--- src/rtl/eq_pkg.sv ---
// Shared constants and types for the equalizer datapath: sample/band
// geometry defaults, channel codes and the band scheduler state encoding.
package eq_pkg;

  localparam int DW     = 24;  // sample width, signed two's complement
  localparam int NBANDS = 5;   // EQ bands per channel
  localparam int BW     = 3;   // band index width

  localparam logic CH_L = 1'b0;
  localparam logic CH_R = 1'b1;

  typedef enum logic [1:0] {
    IDLE  = 2'd0,
    ISSUE = 2'd1,
    WAIT  = 2'd2,
    DONE  = 2'd3
  } state_t;

endpackage

--- src/rtl/eq_band_sched_if.sv ---
// Link between the band scheduler and the shared biquad engine.
//
// Handshake: eng_start is a one-cycle request; eng_chan, eng_band and
// eng_din are valid with it and stay stable until the engine answers.
// eng_done is a one-cycle response with eng_dout valid in that same cycle.
// Exactly one operation is outstanding at a time, so no ready signal exists.
interface eq_band_sched_if #(
  parameter int DW = eq_pkg::DW,
  parameter int BW = eq_pkg::BW
) ();

  logic          eng_start;
  logic          eng_chan;
  logic [BW-1:0] eng_band;
  logic [DW-1:0] eng_din;
  logic          eng_done;
  logic [DW-1:0] eng_dout;

  modport master (
    output eng_start, eng_chan, eng_band, eng_din,
    input  eng_done, eng_dout
  );

  modport slave (
    input  eng_start, eng_chan, eng_band, eng_din,
    output eng_done, eng_dout
  );

endinterface

--- src/rtl/eq_band_sched.sv ---
// Frame scheduler: runs one stereo frame through all EQ bands on a single
// shared biquad engine (left bands first, then right), chaining each band's
// result into the next band, with a bypass path and a dropped-frame counter.
module eq_band_sched
  import eq_pkg::*;
#(
  parameter int DW     = eq_pkg::DW,
  parameter int NBANDS = eq_pkg::NBANDS,
  parameter int BW     = eq_pkg::BW
) (
  input  logic            sys_clk,
  input  logic            rstn,
  input  logic            receive_valid,
  input  logic [DW-1:0]   receive_left_data,
  input  logic [DW-1:0]   receive_right_data,
  input  logic            bypass,
  eq_band_sched_if.master eng,
  output logic            out_valid,
  output logic [DW-1:0]   out_left_data,
  output logic [DW-1:0]   out_right_data,
  output logic            overrun,
  output logic [7:0]      overrun_cnt,
  output state_t          dbg_state
);

  localparam logic [BW-1:0] LAST_BAND = BW'(NBANDS - 1);

  state_t        state_q, state_d;
  logic          chan_q, chan_d;
  logic [BW-1:0] band_q, band_d;
  logic [DW-1:0] l_q, l_d;
  logic [DW-1:0] r_q, r_d;
  logic [DW-1:0] acc_q, acc_d;
  logic [DW-1:0] out_l_q, out_l_d;
  logic [DW-1:0] out_r_q, out_r_d;
  logic          ovr_q, ovr_d;
  logic [7:0]    ovr_cnt_q, ovr_cnt_d;
  logic          start_c;
  logic          out_valid_c;

  // State and datapath registers; reset also clears everything visible outside.
  always_ff @(posedge sys_clk) begin
    if (!rstn) begin
      state_q   <= IDLE;
      chan_q    <= CH_L;
      band_q    <= '0;
      l_q       <= '0;
      r_q       <= '0;
      acc_q     <= '0;
      out_l_q   <= '0;
      out_r_q   <= '0;
      ovr_q     <= 1'b0;
      ovr_cnt_q <= '0;
    end else begin
      state_q   <= state_d;
      chan_q    <= chan_d;
      band_q    <= band_d;
      l_q       <= l_d;
      r_q       <= r_d;
      acc_q     <= acc_d;
      out_l_q   <= out_l_d;
      out_r_q   <= out_r_d;
      ovr_q     <= ovr_d;
      ovr_cnt_q <= ovr_cnt_d;
    end
  end

  // Next-state, band/channel sequencing, output capture and drop counting.
  always_comb begin
    state_d     = state_q;
    chan_d      = chan_q;
    band_d      = band_q;
    l_d         = l_q;
    r_d         = r_q;
    acc_d       = acc_q;
    out_l_d     = out_l_q;
    out_r_d     = out_r_q;
    ovr_d       = 1'b0;
    ovr_cnt_d   = ovr_cnt_q;
    start_c     = 1'b0;
    out_valid_c = 1'b0;

    // Only IDLE can take a frame; anything arriving elsewhere is dropped.
    if (receive_valid && (state_q != IDLE)) begin
      ovr_d = 1'b1;
      if (ovr_cnt_q != 8'hFF) begin
        ovr_cnt_d = ovr_cnt_q + 8'd1;
      end
    end

    case (state_q)
      IDLE: begin
        if (receive_valid) begin
          l_d    = receive_left_data;
          r_d    = receive_right_data;
          chan_d = CH_L;
          band_d = '0;
          if (bypass) begin
            out_l_d = receive_left_data;
            out_r_d = receive_right_data;
            state_d = DONE;
          end else begin
            state_d = ISSUE;
          end
        end
      end
      ISSUE: begin
        start_c = 1'b1;
        state_d = WAIT;
      end
      WAIT: begin
        if (eng.eng_done) begin
          acc_d = eng.eng_dout;
          if (band_q != LAST_BAND) begin
            band_d  = band_q + BW'(1);
            state_d = ISSUE;
          end else if (chan_q == CH_L) begin
            out_l_d = eng.eng_dout;
            chan_d  = CH_R;
            band_d  = '0;
            state_d = ISSUE;
          end else begin
            out_r_d = eng.eng_dout;
            state_d = DONE;
          end
        end
      end
      DONE: begin
        out_valid_c = 1'b1;
        state_d     = IDLE;
      end
      default: state_d = IDLE;
    endcase
  end

  // Band 0 of each channel starts from the latched sample; later bands chain.
  assign eng.eng_start = start_c;
  assign eng.eng_chan  = chan_q;
  assign eng.eng_band  = band_q;
  assign eng.eng_din   = (band_q == '0) ? ((chan_q == CH_L) ? l_q : r_q) : acc_q;

  assign out_valid      = out_valid_c;
  assign out_left_data  = out_l_q;
  assign out_right_data = out_r_q;
  assign overrun        = ovr_q;
  assign overrun_cnt    = ovr_cnt_q;
  assign dbg_state      = state_q;

endmodule
--- src/flat_wrapper.sv ---
// flat-port wrapper written by rule: the top's interface ports become plain ports
module eq_band_sched_flat import eq_pkg::*;
#(
  parameter int DW     = eq_pkg::DW,
  parameter int NBANDS = eq_pkg::NBANDS,
  parameter int BW     = eq_pkg::BW
)
  (sys_clk, rstn, receive_valid, receive_left_data, receive_right_data, bypass, out_valid, out_left_data, out_right_data, overrun, overrun_cnt, dbg_state, eng_eng_start, eng_eng_chan, eng_eng_band, eng_eng_din, eng_eng_done, eng_eng_dout);
  eq_band_sched_if #(.DW(DW), .BW(BW)) eng_i ();
  input  logic sys_clk;
  input  logic rstn;
  input  logic receive_valid;
  input  logic [DW-1:0] receive_left_data;
  input  logic [DW-1:0] receive_right_data;
  input  logic bypass;
  output logic out_valid;
  output logic [DW-1:0] out_left_data;
  output logic [DW-1:0] out_right_data;
  output logic overrun;
  output logic [7:0] overrun_cnt;
  output state_t dbg_state;
  output wire logic [$bits(eng_i.eng_start)-1:0] eng_eng_start;
  output wire logic [$bits(eng_i.eng_chan)-1:0] eng_eng_chan;
  output wire logic [$bits(eng_i.eng_band)-1:0] eng_eng_band;
  output wire logic [$bits(eng_i.eng_din)-1:0] eng_eng_din;
  input wire logic [$bits(eng_i.eng_done)-1:0] eng_eng_done;
  input wire logic [$bits(eng_i.eng_dout)-1:0] eng_eng_dout;
  assign eng_eng_start = eng_i.eng_start;
  assign eng_eng_chan = eng_i.eng_chan;
  assign eng_eng_band = eng_i.eng_band;
  assign eng_eng_din = eng_i.eng_din;
  assign eng_i.eng_done = eng_eng_done;
  assign eng_i.eng_dout = eng_eng_dout;
  eq_band_sched #(.DW(DW), .NBANDS(NBANDS), .BW(BW)) u_core (.sys_clk(sys_clk), .rstn(rstn), .receive_valid(receive_valid), .receive_left_data(receive_left_data), .receive_right_data(receive_right_data), .bypass(bypass), .eng(eng_i), .out_valid(out_valid), .out_left_data(out_left_data), .out_right_data(out_right_data), .overrun(overrun), .overrun_cnt(overrun_cnt), .dbg_state(dbg_state));
endmodule
--- config.mk ---
export PLATFORM = asap7
export DESIGN_NAME = eq_band_sched_flat
export DESIGN_NICKNAME = d
export VERILOG_FILES = /design/src/rtl/eq_pkg.sv /design/src/rtl/eq_band_sched_if.sv /design/src/rtl/eq_band_sched.sv /design/src/flat_wrapper.sv
export SDC_FILE = /design/constraint.sdc
export NUM_CORES = 1
export LEC_CHECK = 0
export BUFFER_PORTS_ARGS = -buffer_cell BUFx2_ASAP7_75t_R
export CAP_MARGIN = 5
export CORE_UTILIZATION = 55
export CORNER = WC
export CTS_CLUSTER_SIZE = 16
export DETAILED_ROUTE_END_ITERATION = 8
export GPL_ROUTABILITY_DRIVEN = 1
export PLACE_DENSITY = 0.8
export SYNTH_ARGS = -nofsm -noshare
export SYNTH_HDL_FRONTEND = slang
export SYNTH_SLANG_ARGS = --single-unit
--- constraint.sdc ---
# times in ps, capacitances in fF
create_clock -name sys_clk -period 1390 [get_ports sys_clk]
set_clock_uncertainty 15 [all_clocks]
set_input_delay 417 -clock sys_clk [delete_from_list [all_inputs] [get_ports sys_clk]]
set_output_delay 417 -clock sys_clk [all_outputs]
set_load 1 [all_outputs]
# After elaboration in Yosys (flattened, before gate mapping)
# Cells that the tools add are included.
# totals
ff_bits	135
in_bits	77
out_inout_bits	89
wordCells	69
# op_classes
n_addsub	2
eq_ne	12
mux	32
reduce_logical	13
# op_table
operator	n
24-bit 2-to-1 mux	12
24-bit one-hot mux with 2 select lines	2
3-bit 2-to-1 mux	4
6-bit AND reduction	2
2-bit 2-to-1 mux	5
2-bit != test, second input constant	5
8-bit by 1-bit adder with 8-bit output, second input constant	1
8-bit != test, second input constant	1
2-bit one-hot mux with 4 select lines	1
2-bit AND reduction	4
4-bit AND reduction	2
1-bit 2-to-1 mux	6
3-bit != test, second input constant	2
3-bit one-hot mux with 2 select lines	1
2-bit == test, second input constant	2
2-bit nonzero test	2
3-bit by 1-bit adder with 3-bit output, second input constant	1
3-bit logical NOT	1
2-bit by 1-bit == test with 1-bit output, second input constant	1
2-bit logical NOT	1
2-bit by 1-bit != test with 1-bit output, second input constant	1
1-bit one-hot mux with 2 select lines	1
1-bit logical AND	1

# Longest topological paths before layout
# Gate-level depths: netlist (run 1).
# depth
word_depth	4
mapped_depth	7

# Least setup slack after synthesis (run 1)
# OpenSTA, ideal clock, no wires.
# synth_path
path_kind	register to output
from	register u_core.band_q[2] (netlist: u_core.eng.eng_band[2])
to	output eng_eng_din[10]
t_arrival_ps	332.0
t_required_ps	958.0
path_slack_ps	626.0
path_stages_with_launch	5
cell_sequence	DFFHQNx1 -> AND3x1 -> BUFx2 -> BUFx2 -> AO21x1
# synth_between
elab_chain_cells	2
# synth_rtl
item	line	text
start: declaration	eq_band_sched.sv:30	logic [BW-1:0] band_q, band_d;
start signal: assignment	eq_band_sched.sv:57	band_q <= band_d;
3-bit logical NOT	eq_band_sched.sv:140	assign eng.eng_din = (band_q == '0) ? ((chan_q == CH_L) ? l_q : r_q) : acc_q;
24-bit 2-to-1 mux	eq_band_sched.sv:140	
end: declaration	flat_wrapper.sv:25	output wire logic [$bits(eng_i.eng_din)-1:0] eng_eng_din;
# Every way passes these cells.

# Final worst setup path (run 1)
# layout_path
from	register u_core.band_q[2] (netlist: u_core.eng.eng_band[2])
to	output eng_eng_din[8]
# Same word-level chain as after synthesis.

==> results of run 1 <==
## worst paths after layout
path / endpoint / slack (ps) / cells after the start
worst max-delay path: eng_eng_din[8] / 321 / 5
worst min register to register: u_core.overrun_cnt[7] / 71 / 1
worst max register to register: u_core.l_q[2] / 625 / 4
worst min-delay path: u_core.overrun_cnt[7] / 71 / 1
## cells by family (layout without fill, tap and decap cells)
logic type,count (synthesis),after routing,share of synthesized area [%]
AO/OA/AOI/OAI,265,265,31.23
XOR/XNOR,1,1,0.1493
flip-flops,135,135,36.64
buffers and inverters,308,368,17.93
AND/OR/NAND/NOR,166,166,14.05
## area by class of cell
cell class	count	area [um2]
Multi-Input combinational cell	432	48.80
Clock inverter	10	1.560
Fill cell	998	74.46
Sequential cell	135	39.41
Clock buffer	21	4.564
Inverter	162	7.305
Tap cell	102	2.974
Timing Repair Buffer	175	12.77
## metrics by stage
stage	worst slack [ps]	instance area (um2)	hold slack, ps	cells	power (uW)
after CTS	321.8	117.4	72.23	1037	274.3
after floorplan	626.0	107.4	65.31	875	170.9
after detailed placement	455.3	111.3	71.19	1006	179.9
after global routing	297.5	117.4	78.12	1037	281.0
after global placement	463.6	111.3	70.62	1006	179.4
final	321.1	117.4	71.35	1037	274.0
## worst reg2reg max path, stage delays in order (launching register included)
cell and delay [ps]:
DFFHQNx2 188, AND2x2 133, NAND2x2 158, BUFx2 164, OA211x2 82
## power groups by stage
stage	clock network (uW)	registers, uW	logic (uW)
CTS	97.0	113	64.1
detailed placement	0	116	63.8
floorplan	0	114	57.2
global route	100	114	67.3
finish	96.7	113	64.1
global placement	0	116	63.3
## Yosys cell counts (all sizes together)
cell / count / area share (%)
BUF: 146 / 11
INV: 162 / 6.8
AO21: 52 / 4.2
AO211: 1 / 0.22
AND4: 2 / 0.20
DFFHQN: 135 / 37
AND5: 2 / 0.22
OA211: 127 / 14
AOI21: 2 / 0.22
OR3: 33 / 2.7
OR4: 5 / 0.49
XNOR2: 1 / 0.15
AND2: 8 / 0.76
OR5: 2 / 0.22
NAND2: 77 / 6.3
AOI221: 48 / 9.1
OA21: 27 / 2.6
AND3: 7 / 0.57
OAI21: 4 / 0.43
NOR3: 2 / 0.30
AOI211: 4 / 0.65
NOR2: 28 / 2.3
## flip-flops by register name, summed over array words and instances (netlist names)
signal	count
u_core.eng.eng_band	3
u_core.overrun_cnt	8
u_core.dbg_state	2
u_core.out_left_data	24
u_core.out_right_data	24
u_core.overrun	1
u_core.l_q	24
u_core.r_q	24
u_core.acc_q	24
u_core.eng.eng_chan	1
## per-layer routing
layer	GRT usage (%)	routed length (um)	vias to the layer above
M1	-	-	2984
M4	3.387	295	125
M2	29.39	1010	4045
M5	4.505	126	2
M3	17.44	964	596
M6	0	0	0
M7	0	0	-
==> results.py, run 1 <==
metrics = {
    "worst_setup_path": {
        "critPathMaxFanout": 40,
        "worst_path_most_repeated_cell": "BUFx2",
        "cp-end-kind": "primary output",
        "cp_data_required_time_ps": 958,
        "r2r_start": "u_core.dbg_state[1]",
        "cpLargestDelayFamily": "buffers and inverters",
        "worstPathCellList": "AND3x1 > BUFx2 > NOR2x1 > AO21x1 > BUFx2",
        "arrival_ps": 637,
        "crit_start": "u_core.eng.eng_band[2]",
        "start_kind": "flip-flop",
        "critical-path-max-stage-delay_ps": 153,
        "slowest_stage": "BUFx2",
        "path_buf_inv": 2,
        "critPathKind": "flip-flop to primary output",
    },
    "synth": {
        "ys_warn_count": 1,
        "yosysSeqAreaShare_pct": 36.64,
        "ys_seq_elements": 135,
        "synth_cells": 875,
        "avgSynthCellArea_um2": 0.1228,
        "synthesis.nets": 952,
        "netlist_area_um2": 107.4,
        "ys_types": 32,
    },
    "place": {
        "dpl.hpwl_um": 1739,
        "io_buffers": 165,
        "globalplace.congestion": 0.5710,
    },
    "detailed_routing": {
        "drtIter0Drc": 233,
        "viasPerCell": 7.475,
        "vias": 7752,
        "ant_nets": 0,
        "wl_per_cell_um": 2.311,
        "wirelength_um": 2397,
        "route.detailed.drc": 0,
        "first_pass_iters": 4,
    },
    "die": {
        "start_util_pct": 56.00,
        "rows": 51,
        "dieWidth_um": 15.98,
        "dieArea_um2": 255.2,
        "die_h_um": 15.98,
        "ios": 166,
        "coreArea_um2": 191.8,
    },
    "grt": {
        "grt_max_degree": 49,
        "grt_pass1_wl_um": 3622,
        "track_usage_pct": 11.02,
        "first_global_vias": 6649,
        "global_route.overflow_total": 0,
    },
    "finish": {
        "syn2layout_area_growth_pct": 9.271,
        "fin_nets": 1000,
        "drive_gt1_share_pct": 40.64,
        "final_common_cell": "BUFx2",
        "mostFrequentLayoutCells": "BUFx2, INVx1, DFFHQNx1",
        "post-route-util_pct": 61.19,
        "antennaDiodeCount": 0,
    },
    "clocking": {
        "cts_tree": "done",
        "htreeDepth": 4,
        "insertion_delay_ps": 123,
        "cts_root_buf": "BUFx4",
        "cts_buffer_depth": 2,
        "cts_buffers": 17,
        "path_clk_slew_ps": 23,
        "ctsHoldBuffers": 0,
        "cts_sinks": 135,
        "cts_setup_buffers": 0,
        "cts_resized": 0,
    },
    "pwr": {
        "p_comb_share_pct": 23.4,
        "power-per-cell-area_nw_per_um2": 2334,
        "power_leakage_uw": 1.407,
        "pwr-share-seq_pct": 41.3,
        "netSwitchingFraction_pct": 28.47,
        "irDropWorstVdd_mv": 0.8602,
        "p_int_uw": 194.6,
        "clkPwrFrac_pct": 35.3,
        "netSwitchingPower_uw": 78.02,
    },
    "hold_path": {
        "hold_class": "flip-flop to flip-flop",
        "worstHoldStart": "u_core.overrun_cnt[7]",
    },
    "sta": {
        "hold_violations": 0,
        "setup_viol": 0,
        "min_period_ps": 1069,
        "finalCritPeriodShare_pct": 76.90,
        "max_freq_ghz": 0.9356,
        "final_max_slew_viol_count": 0,
        "final.setup.tns_ps": 0,
        "tightest_slew_ps": 260.7,
        "grt_setup_unrepaired": "false",
        "slew_headroom_pct": 18.54,
    },
    "run_status": {
        "status": "finished clean",
    },
    "flow_run": {
        "cap_violations": 0,
    },
}
No activity file was read; power rests on OpenSTA's default activity.
==> run 2: changes to the inputs <==
--- a/config.mk
+++ b/config.mk
@@ -5,14 +5,15 @@
 export SDC_FILE = /design/constraint.sdc
 export NUM_CORES = 1
 export LEC_CHECK = 0
+export ABC_AREA = 1
 export BUFFER_PORTS_ARGS = -buffer_cell BUFx2_ASAP7_75t_R
 export CAP_MARGIN = 5
-export CORE_UTILIZATION = 55
+export CORE_UTILIZATION = 51
 export CORNER = WC
 export CTS_CLUSTER_SIZE = 16
 export DETAILED_ROUTE_END_ITERATION = 8
 export GPL_ROUTABILITY_DRIVEN = 1
-export PLACE_DENSITY = 0.8
+export PLACE_DENSITY = 0.77
 export SYNTH_ARGS = -nofsm -noshare
 export SYNTH_HDL_FRONTEND = slang
 export SYNTH_SLANG_ARGS = --single-unit
==> constraint.sdc (replaced) <==
# times in ps, capacitances in fF
create_clock -name sys_clk -period 860 [get_ports sys_clk]
set_clock_uncertainty 15 [all_clocks]
set_input_delay 258 -clock sys_clk [delete_from_list [all_inputs] [get_ports sys_clk]]
set_output_delay 258 -clock sys_clk [all_outputs]
set_load 1 [all_outputs]
==> run 2 against run 1 <==
Die area increased by 12%. Sequential cell count unchanged. Critical path type unchanged. Critical path depth increased by 1. Worst hold slack improved by 0.052 ps. Sequential share of layout area decreased by 2.5 points. Cell area increased by 7.8%. Critical endpoint is now eng_eng_din[3]. Global-route usage decreased by 0.41 points. Synthesized cell count increased by 4.3%. Worst setup slack got worse by 280 ps.
==> results.py, run 2 <==
metrics = {
    "synth": {
        "synth_cells": 913,
        "yosys.area_share.simple_pct": 20.60,
        "netlist_area_um2": 113.8,
        "yosys-top-cells-count": "DFFHQNx1, INVx1, NAND2x1, OAI21x1, BUFx2",
        "yosys.area_share.xor_xnor_pct": 0,
        "synth_top_cell_area_share_pct": 34.59,
        "yosysSeqAreaShare_pct": 34.59,
        "synth_fa_ha_area_share_pct": 0,
        "ys_seq_elements": 135,
        "ys_types": 23,
        "synth-compound-area-share_pct": 32.03,
        "yosysMostFrequentCell": "DFFHQNx1",
        "synthesis.nets": 990,
        "async_reset_ff_share_pct": 0,
        "synth_ff_type": "DFFHQNx1",
        "ys_warn_count": 1,
        "synth_comb_area_leader": "compound AO/OA/AOI/OAI gates",
        "avgSynthCellArea_um2": 0.1247,
        "synth.area.top_cells": "DFFHQNx1, OAI21x1, NAND2x1",
        "synth_top_cell_by_area": "DFFHQNx1",
    },
    "sta": {
        "final.setup.tns_ps": 0,
        "final_max_slew_viol_count": 0,
        "slew_headroom_pct": 13.62,
        "min_period_ps": 820.6,
        "final.setup.worst_slack_ps": 39.40,
        "tightest_slew_ps": 276.4,
        "grt_setup_unrepaired": "false",
        "hold_violations": 0,
        "setup_viol": 0,
        "max_freq_ghz": 1.219,
        "finalCritPeriodShare_pct": 95.42,
    },
    "clocking": {
        "cts_buffer_depth": 2,
        "cts_setup_buffers": 0,
        "cts_tree": "done",
        "htreeDepth": 4,
        "cts_resized": 0,
        "ctsHoldBuffers": 0,
        "cts_buffers": 17,
        "cts_root_buf": "BUFx4",
        "insertion_delay_ps": 124,
        "cts_sinks": 135,
        "path_clk_slew_ps": 23,
    },
    "worst_setup_path": {
        "critPathKind": "flip-flop to primary output",
        "r2r_setup_slack_ps": 256,
        "start_kind": "flip-flop",
        "arrival_ps": 548,
        "cp_data_required_time_ps": 587,
        "r2r.worst_path.cells": 6,
        "r2r_start": "u_core.dbg_state[0]",
        "critPathMaxFanout": 48,
        "r2r-end": "u_core.out_left_data[11]",
        "cp-end-kind": "primary output",
    },
    "detailed_routing": {
        "drtIter0Drc": 182,
        "m3_length_um": 1065,
        "wl_m2_um": 995,
        "route.detailed.drc": 0,
        "wirelength_um": 2468,
        "ant_nets": 0,
        "first_pass_iters": 3,
        "wl_per_cell_um": 2.217,
        "m4WireLength_um": 294,
        "viasPerCell": 7.107,
        "vias": 7910,
    },
    "die": {
        "start_util_pct": 51.42,
        "die_h_um": 16.94,
        "ios": 166,
        "coreArea_um2": 221.3,
        "rows": 55,
        "dieArea_um2": 286.9,
        "dieWidth_um": 16.94,
    },
    "place": {
        "io_buffers": 165,
        "dp_slack_ps": 172.2,
        "dpl.hpwl_um": 1813,
        "globalplace.congestion": 0.5582,
    },
    "finish": {
        "final_common_cell": "BUFx2",
        "antennaDiodeCount": 0,
        "drive_gt1_share_pct": 34.80,
        "mostFrequentLayoutCells": "BUFx2, DFFHQNx1, INVx1",
        "nFillCells": 1146,
        "syn2layout_area_growth_pct": 11.15,
        "fin_nets": 1067,
    },
    "grt": {
        "first_global_vias": 7330,
        "grt_max_degree": 100,
        "global_route.overflow_total": 0,
        "track_usage_pct": 10.61,
        "grt_pass1_wl_um": 3813,
    },
    "hold_path": {
        "hold_class": "flip-flop to flip-flop",
        "hold_end": "u_core.overrun_cnt[1]",
        "min_path_cells": 1,
        "worstHoldStart": "u_core.overrun_cnt[1]",
    },
    "pwr": {
        "irDropWorstVdd_mv": 1.238,
        "power-per-cell-area_nw_per_um2": 3789,
        "power_leakage_uw": 1.430,
    },
    "flow_run": {
        "cap_violations": 0,
    },
    "run_status": {
        "status": "finished clean",
    },
}
## run 2: cell families after synthesis
group | count (synthesis)
and+or+nand+nor | 222
DFF | 135
buffers and inverters | 243
AOI/OAI and AO/OA | 313
## run 2: power breakdown
group          switching, uW  total (uW)  leakage [uW]  internal [uW]
clock network           60.9         149         0.103           88.1
logic                   89.5         151         0.964           60.4
registers               8.06         179         0.363            171
total                    159         479          1.43            319
## run 2: stage by stage
step	total power (uW)	util, %	cell area, um2	hold WS [ps]	std cells
final	479.3	57.15	126.5	71.40	1113
after global routing	494.0	57.15	126.5	76.57	1113
after CTS	480.2	57.15	126.5	72.22	1113
after detailed placement	334.6	54.80	121.3	71.99	1081
after global placement	333.6	54.80	121.3	70.75	1081
after floorplan	310.5	-	113.8	67.39	913
## run 2: how the worst max path moves through the flow
stage,from,end,cells after the start
after floorplan,u_core.eng.eng_band[0],eng_eng_din[10],5
after global placement,u_core.eng.eng_band[0],eng_eng_din[4],6
after detailed placement,u_core.eng.eng_band[0],eng_eng_din[3],6
after CTS,u_core.eng.eng_band[0],eng_eng_din[3],6
after global routing,u_core.eng.eng_band[0],eng_eng_din[3],6
final,u_core.eng.eng_band[0],eng_eng_din[3],6
## run 2: area by class of cell
type	count	area [um2]	share of cell area (%)
clock buffers	23	4.476	3.538
flip-flops and latches	135	39.37	31.12
repair buffers	178	13.24	10.47
well taps	110	3.208	2.536
clock inverters	9	0.7436	0.5878
multi-input cells	535	59.91	47.36
inverters	123	5.555	4.391
## run 2: routing by layer
layer | vias to the layer above | global-route usage [%] | share of wire (%)
M1 | 3108 | - | -
M3 | 534 | 18.31 | 43
M4 | 111 | 4.235 | 12
M6 | 0 | 0 | 0
M5 | 0 | 3.405 | 4.5
M7 | - | 0 | 0
M2 | 4157 | 26.56 | 40
## run 2: worst max-delay path: stages (launching register included)
cell and delay, ps:
DFFHQNx1 99, INVx1 45, OR3x1 34, BUFx3 103
AOI211x1 53, AO21x1 47, BUFx2 34
==> run 3: changes to the inputs <==
--- a/config.mk
+++ b/config.mk
@@ -8,12 +8,13 @@
 export ABC_AREA = 1
 export BUFFER_PORTS_ARGS = -buffer_cell BUFx2_ASAP7_75t_R
 export CAP_MARGIN = 5
-export CORE_UTILIZATION = 51
+export CORE_UTILIZATION = 55
 export CORNER = WC
 export CTS_CLUSTER_SIZE = 16
 export DETAILED_ROUTE_END_ITERATION = 8
 export GPL_ROUTABILITY_DRIVEN = 1
-export PLACE_DENSITY = 0.77
+export MAX_ROUTING_LAYER = M5
+export PLACE_DENSITY = 0.79
 export SYNTH_ARGS = -nofsm -noshare
 export SYNTH_HDL_FRONTEND = slang
 export SYNTH_SLANG_ARGS = --single-unit
==> constraint.sdc (replaced) <==
# times in ps, capacitances in fF
create_clock -name sys_clk -period 775 [get_ports sys_clk]
set_clock_uncertainty 15 [all_clocks]
set_input_delay 232.5 -clock sys_clk [delete_from_list [all_inputs] [get_ports sys_clk]]
set_output_delay 232.5 -clock sys_clk [all_outputs]
set_load 1 [all_outputs]
==> run 3 against run 2 <==
Die area fell by 6.4%. Critical path type unchanged. Largest cell class unchanged. Critical path depth unchanged. Utilization up 6.3 points.
==> results.py, run 3 (synthesis gave the netlist of run 2 again) <==
metrics = {
    "worst_setup_path": {
        "arrival_ps": 508,
        "worstPathCellList": "INVx1 > OR3x2 > BUFx6f > AOI211x1 > AO21x1 > BUFx2",
        "critical-path-max-stage-delay_ps": 99,
        "cpLargestDelayFamily": "buffers and inverters",
        "slowest_stage": "DFFHQNx1",
        "cp-end-kind": "primary output",
        "critPathKind": "flip-flop to primary output",
        "path_buf_inv": 3,
        "start_kind": "flip-flop",
        "cp_data_required_time_ps": 528,
        "critPathMaxFanout": 24,
    },
    "finish": {
        "drive_gt1_share_pct": 34.90,
        "final-seq-area_um2": 39.37,
        "final_area_um2": 127.5,
        "post-route-util_pct": 63.46,
        "instances_no_fill": 1107,
        "syn2layout_area_growth_pct": 12.03,
        "final_common_cell": "BUFx2",
        "nFillCells": 1094,
        "multiInputGateArea_um2": 59.92,
        "fin_nets": 1068,
        "antennaDiodeCount": 0,
        "mostFrequentLayoutCells": "BUFx2, DFFHQNx1, INVx1",
    },
    "hold_path": {
        "hold_class": "flip-flop to flip-flop",
    },
    "sta": {
        "grt_setup_unrepaired": "true",
        "finalCritPeriodShare_pct": 97.50,
        "hold_violations": 0,
        "min_period_ps": 755.6,
        "max_freq_ghz": 1.323,
        "slew_headroom_pct": 14.82,
        "tightest_slew_ps": 272.6,
        "final_max_slew_viol_count": 0,
        "setup_viol": 0,
    },
    "die": {
        "ios": 166,
        "coreArea_um2": 200.9,
        "rows": 52,
        "dieArea_um2": 268.5,
        "start_util_pct": 56.65,
        "dieWidth_um": 16.39,
        "die_h_um": 16.39,
    },
    "grt": {
        "first_global_vias": 7121,
        "track_usage_pct": 14.63,
        "grt_max_degree": 84,
        "global_route.overflow_total": 0,
        "grt_pass1_wl_um": 3776,
    },
    "clocking": {
        "cts_buffer_depth": 2,
        "htreeDepth": 4,
        "insertion_delay_ps": 122,
        "cts_sinks": 135,
        "cts_buffers": 17,
        "cts_tree": "done",
        "cts_root_buf": "BUFx4",
        "path_clk_slew_ps": 23,
        "ctsHoldBuffers": 0,
    },
    "place": {
        "globalplace.congestion": 0.6056,
        "dpl.hpwl_um": 1855,
        "io_buffers": 165,
        "dp.cells": 1076,
        "dpl_cell_area_um2": 121.3,
    },
    "pwr": {
        "netSwitchingFraction_pct": 31.96,
        "p_comb_share_pct": 30.1,
        "netSwitchingPower_uw": 178.4,
        "power-per-cell-area_nw_per_um2": 4377,
        "p_int_uw": 378.3,
        "irDropWorstVdd_mv": 1.754,
        "clkPwrFrac_pct": 34.2,
        "pwr-share-seq_pct": 35.7,
        "power_leakage_uw": 1.461,
    },
    "detailed_routing": {
        "ant_nets": 0,
        "wirelength_um": 2466,
        "first_pass_iters": 4,
        "wl_per_cell_um": 2.228,
        "vias": 7920,
        "viasPerCell": 7.154,
        "drtIter0Drc": 155,
        "route.detailed.drc": 0,
    },
    "flow_run": {
        "cap_violations": 0,
    },
    "run_status": {
        "status": "finished clean",
    },
}
==> run 3: metal layers <==
layer / track usage (%) / vias up / wire length, um
M7: - / - / 0
M6: - / 0 / 0
M5: 3.110 / 0 / 100
M4: 3.735 / 107 / 245
M3: 20.35 / 458 / 1106
M2: 28.03 / 4246 / 1013
M1: - / 3109 / -
==> run 3: final cells by class <==
class                   count  area share (%)
well taps                 104           2.379
multi-input cells         535           47.00
repair buffers            179           10.54
inverters                 123           4.357
clock inverters             9          0.6747
flip-flops and latches    135           30.87
clock buffers              22           4.174
==> run 3: what timing repair did <==
action	CTS	global route
resized for setup	1	1
pin swaps	0	0
setup buffers	0	0
endpoints found under the setup margin	20	4
==> run 3: worst register-to-register path: cells and delay by family, from the launching register on <==
family / cells / stage delay (ps)
simple gates: 3 / 162
buf+inv: 2 / 153
flops: 1 / 125
compound gates: 2 / 50
==> run 3: stage by stage <==
stage | hold WS (ps) | worst slack, ps | total power (uW) | TNS [ps]
after floorplan | 67.39 | 196.6 | 344.4 | 0
after global placement | 70.88 | 123.7 | 370.3 | 0
after detailed placement | 71.64 | 119.0 | 371.9 | 0
after CTS | 71.84 | 18.27 | 559.1 | 0
after global routing | 73.69 | -1.003 | 574.4 | -1.003
final | 71.49 | 19.41 | 558.1 | 0
==> run 3: path summary, 6_finish.rpt <==
path	startpoint	to	slack, ps	depth (start not counted)
hold reg to reg	u_core.overrun_cnt[1]	u_core.overrun_cnt[1]	71	1
hold / removal	u_core.overrun_cnt[1]	u_core.overrun_cnt[1]	71	1
setup / recovery	u_core.eng.eng_band[0]	eng_eng_din[14]	19	6
setup reg to reg	u_core.dbg_state[1]	u_core.out_left_data[5]	238	7
==> run 3: power groups by stage <==
stage | logic, uW | registers, uW | clock network (uW)
finish | 168 | 199 | 191
global route | 176 | 200 | 198
CTS | 168 | 199 | 192
detailed placement | 167 | 204 | 0
global placement | 166 | 204 | 0
floorplan | 142 | 203 | 0
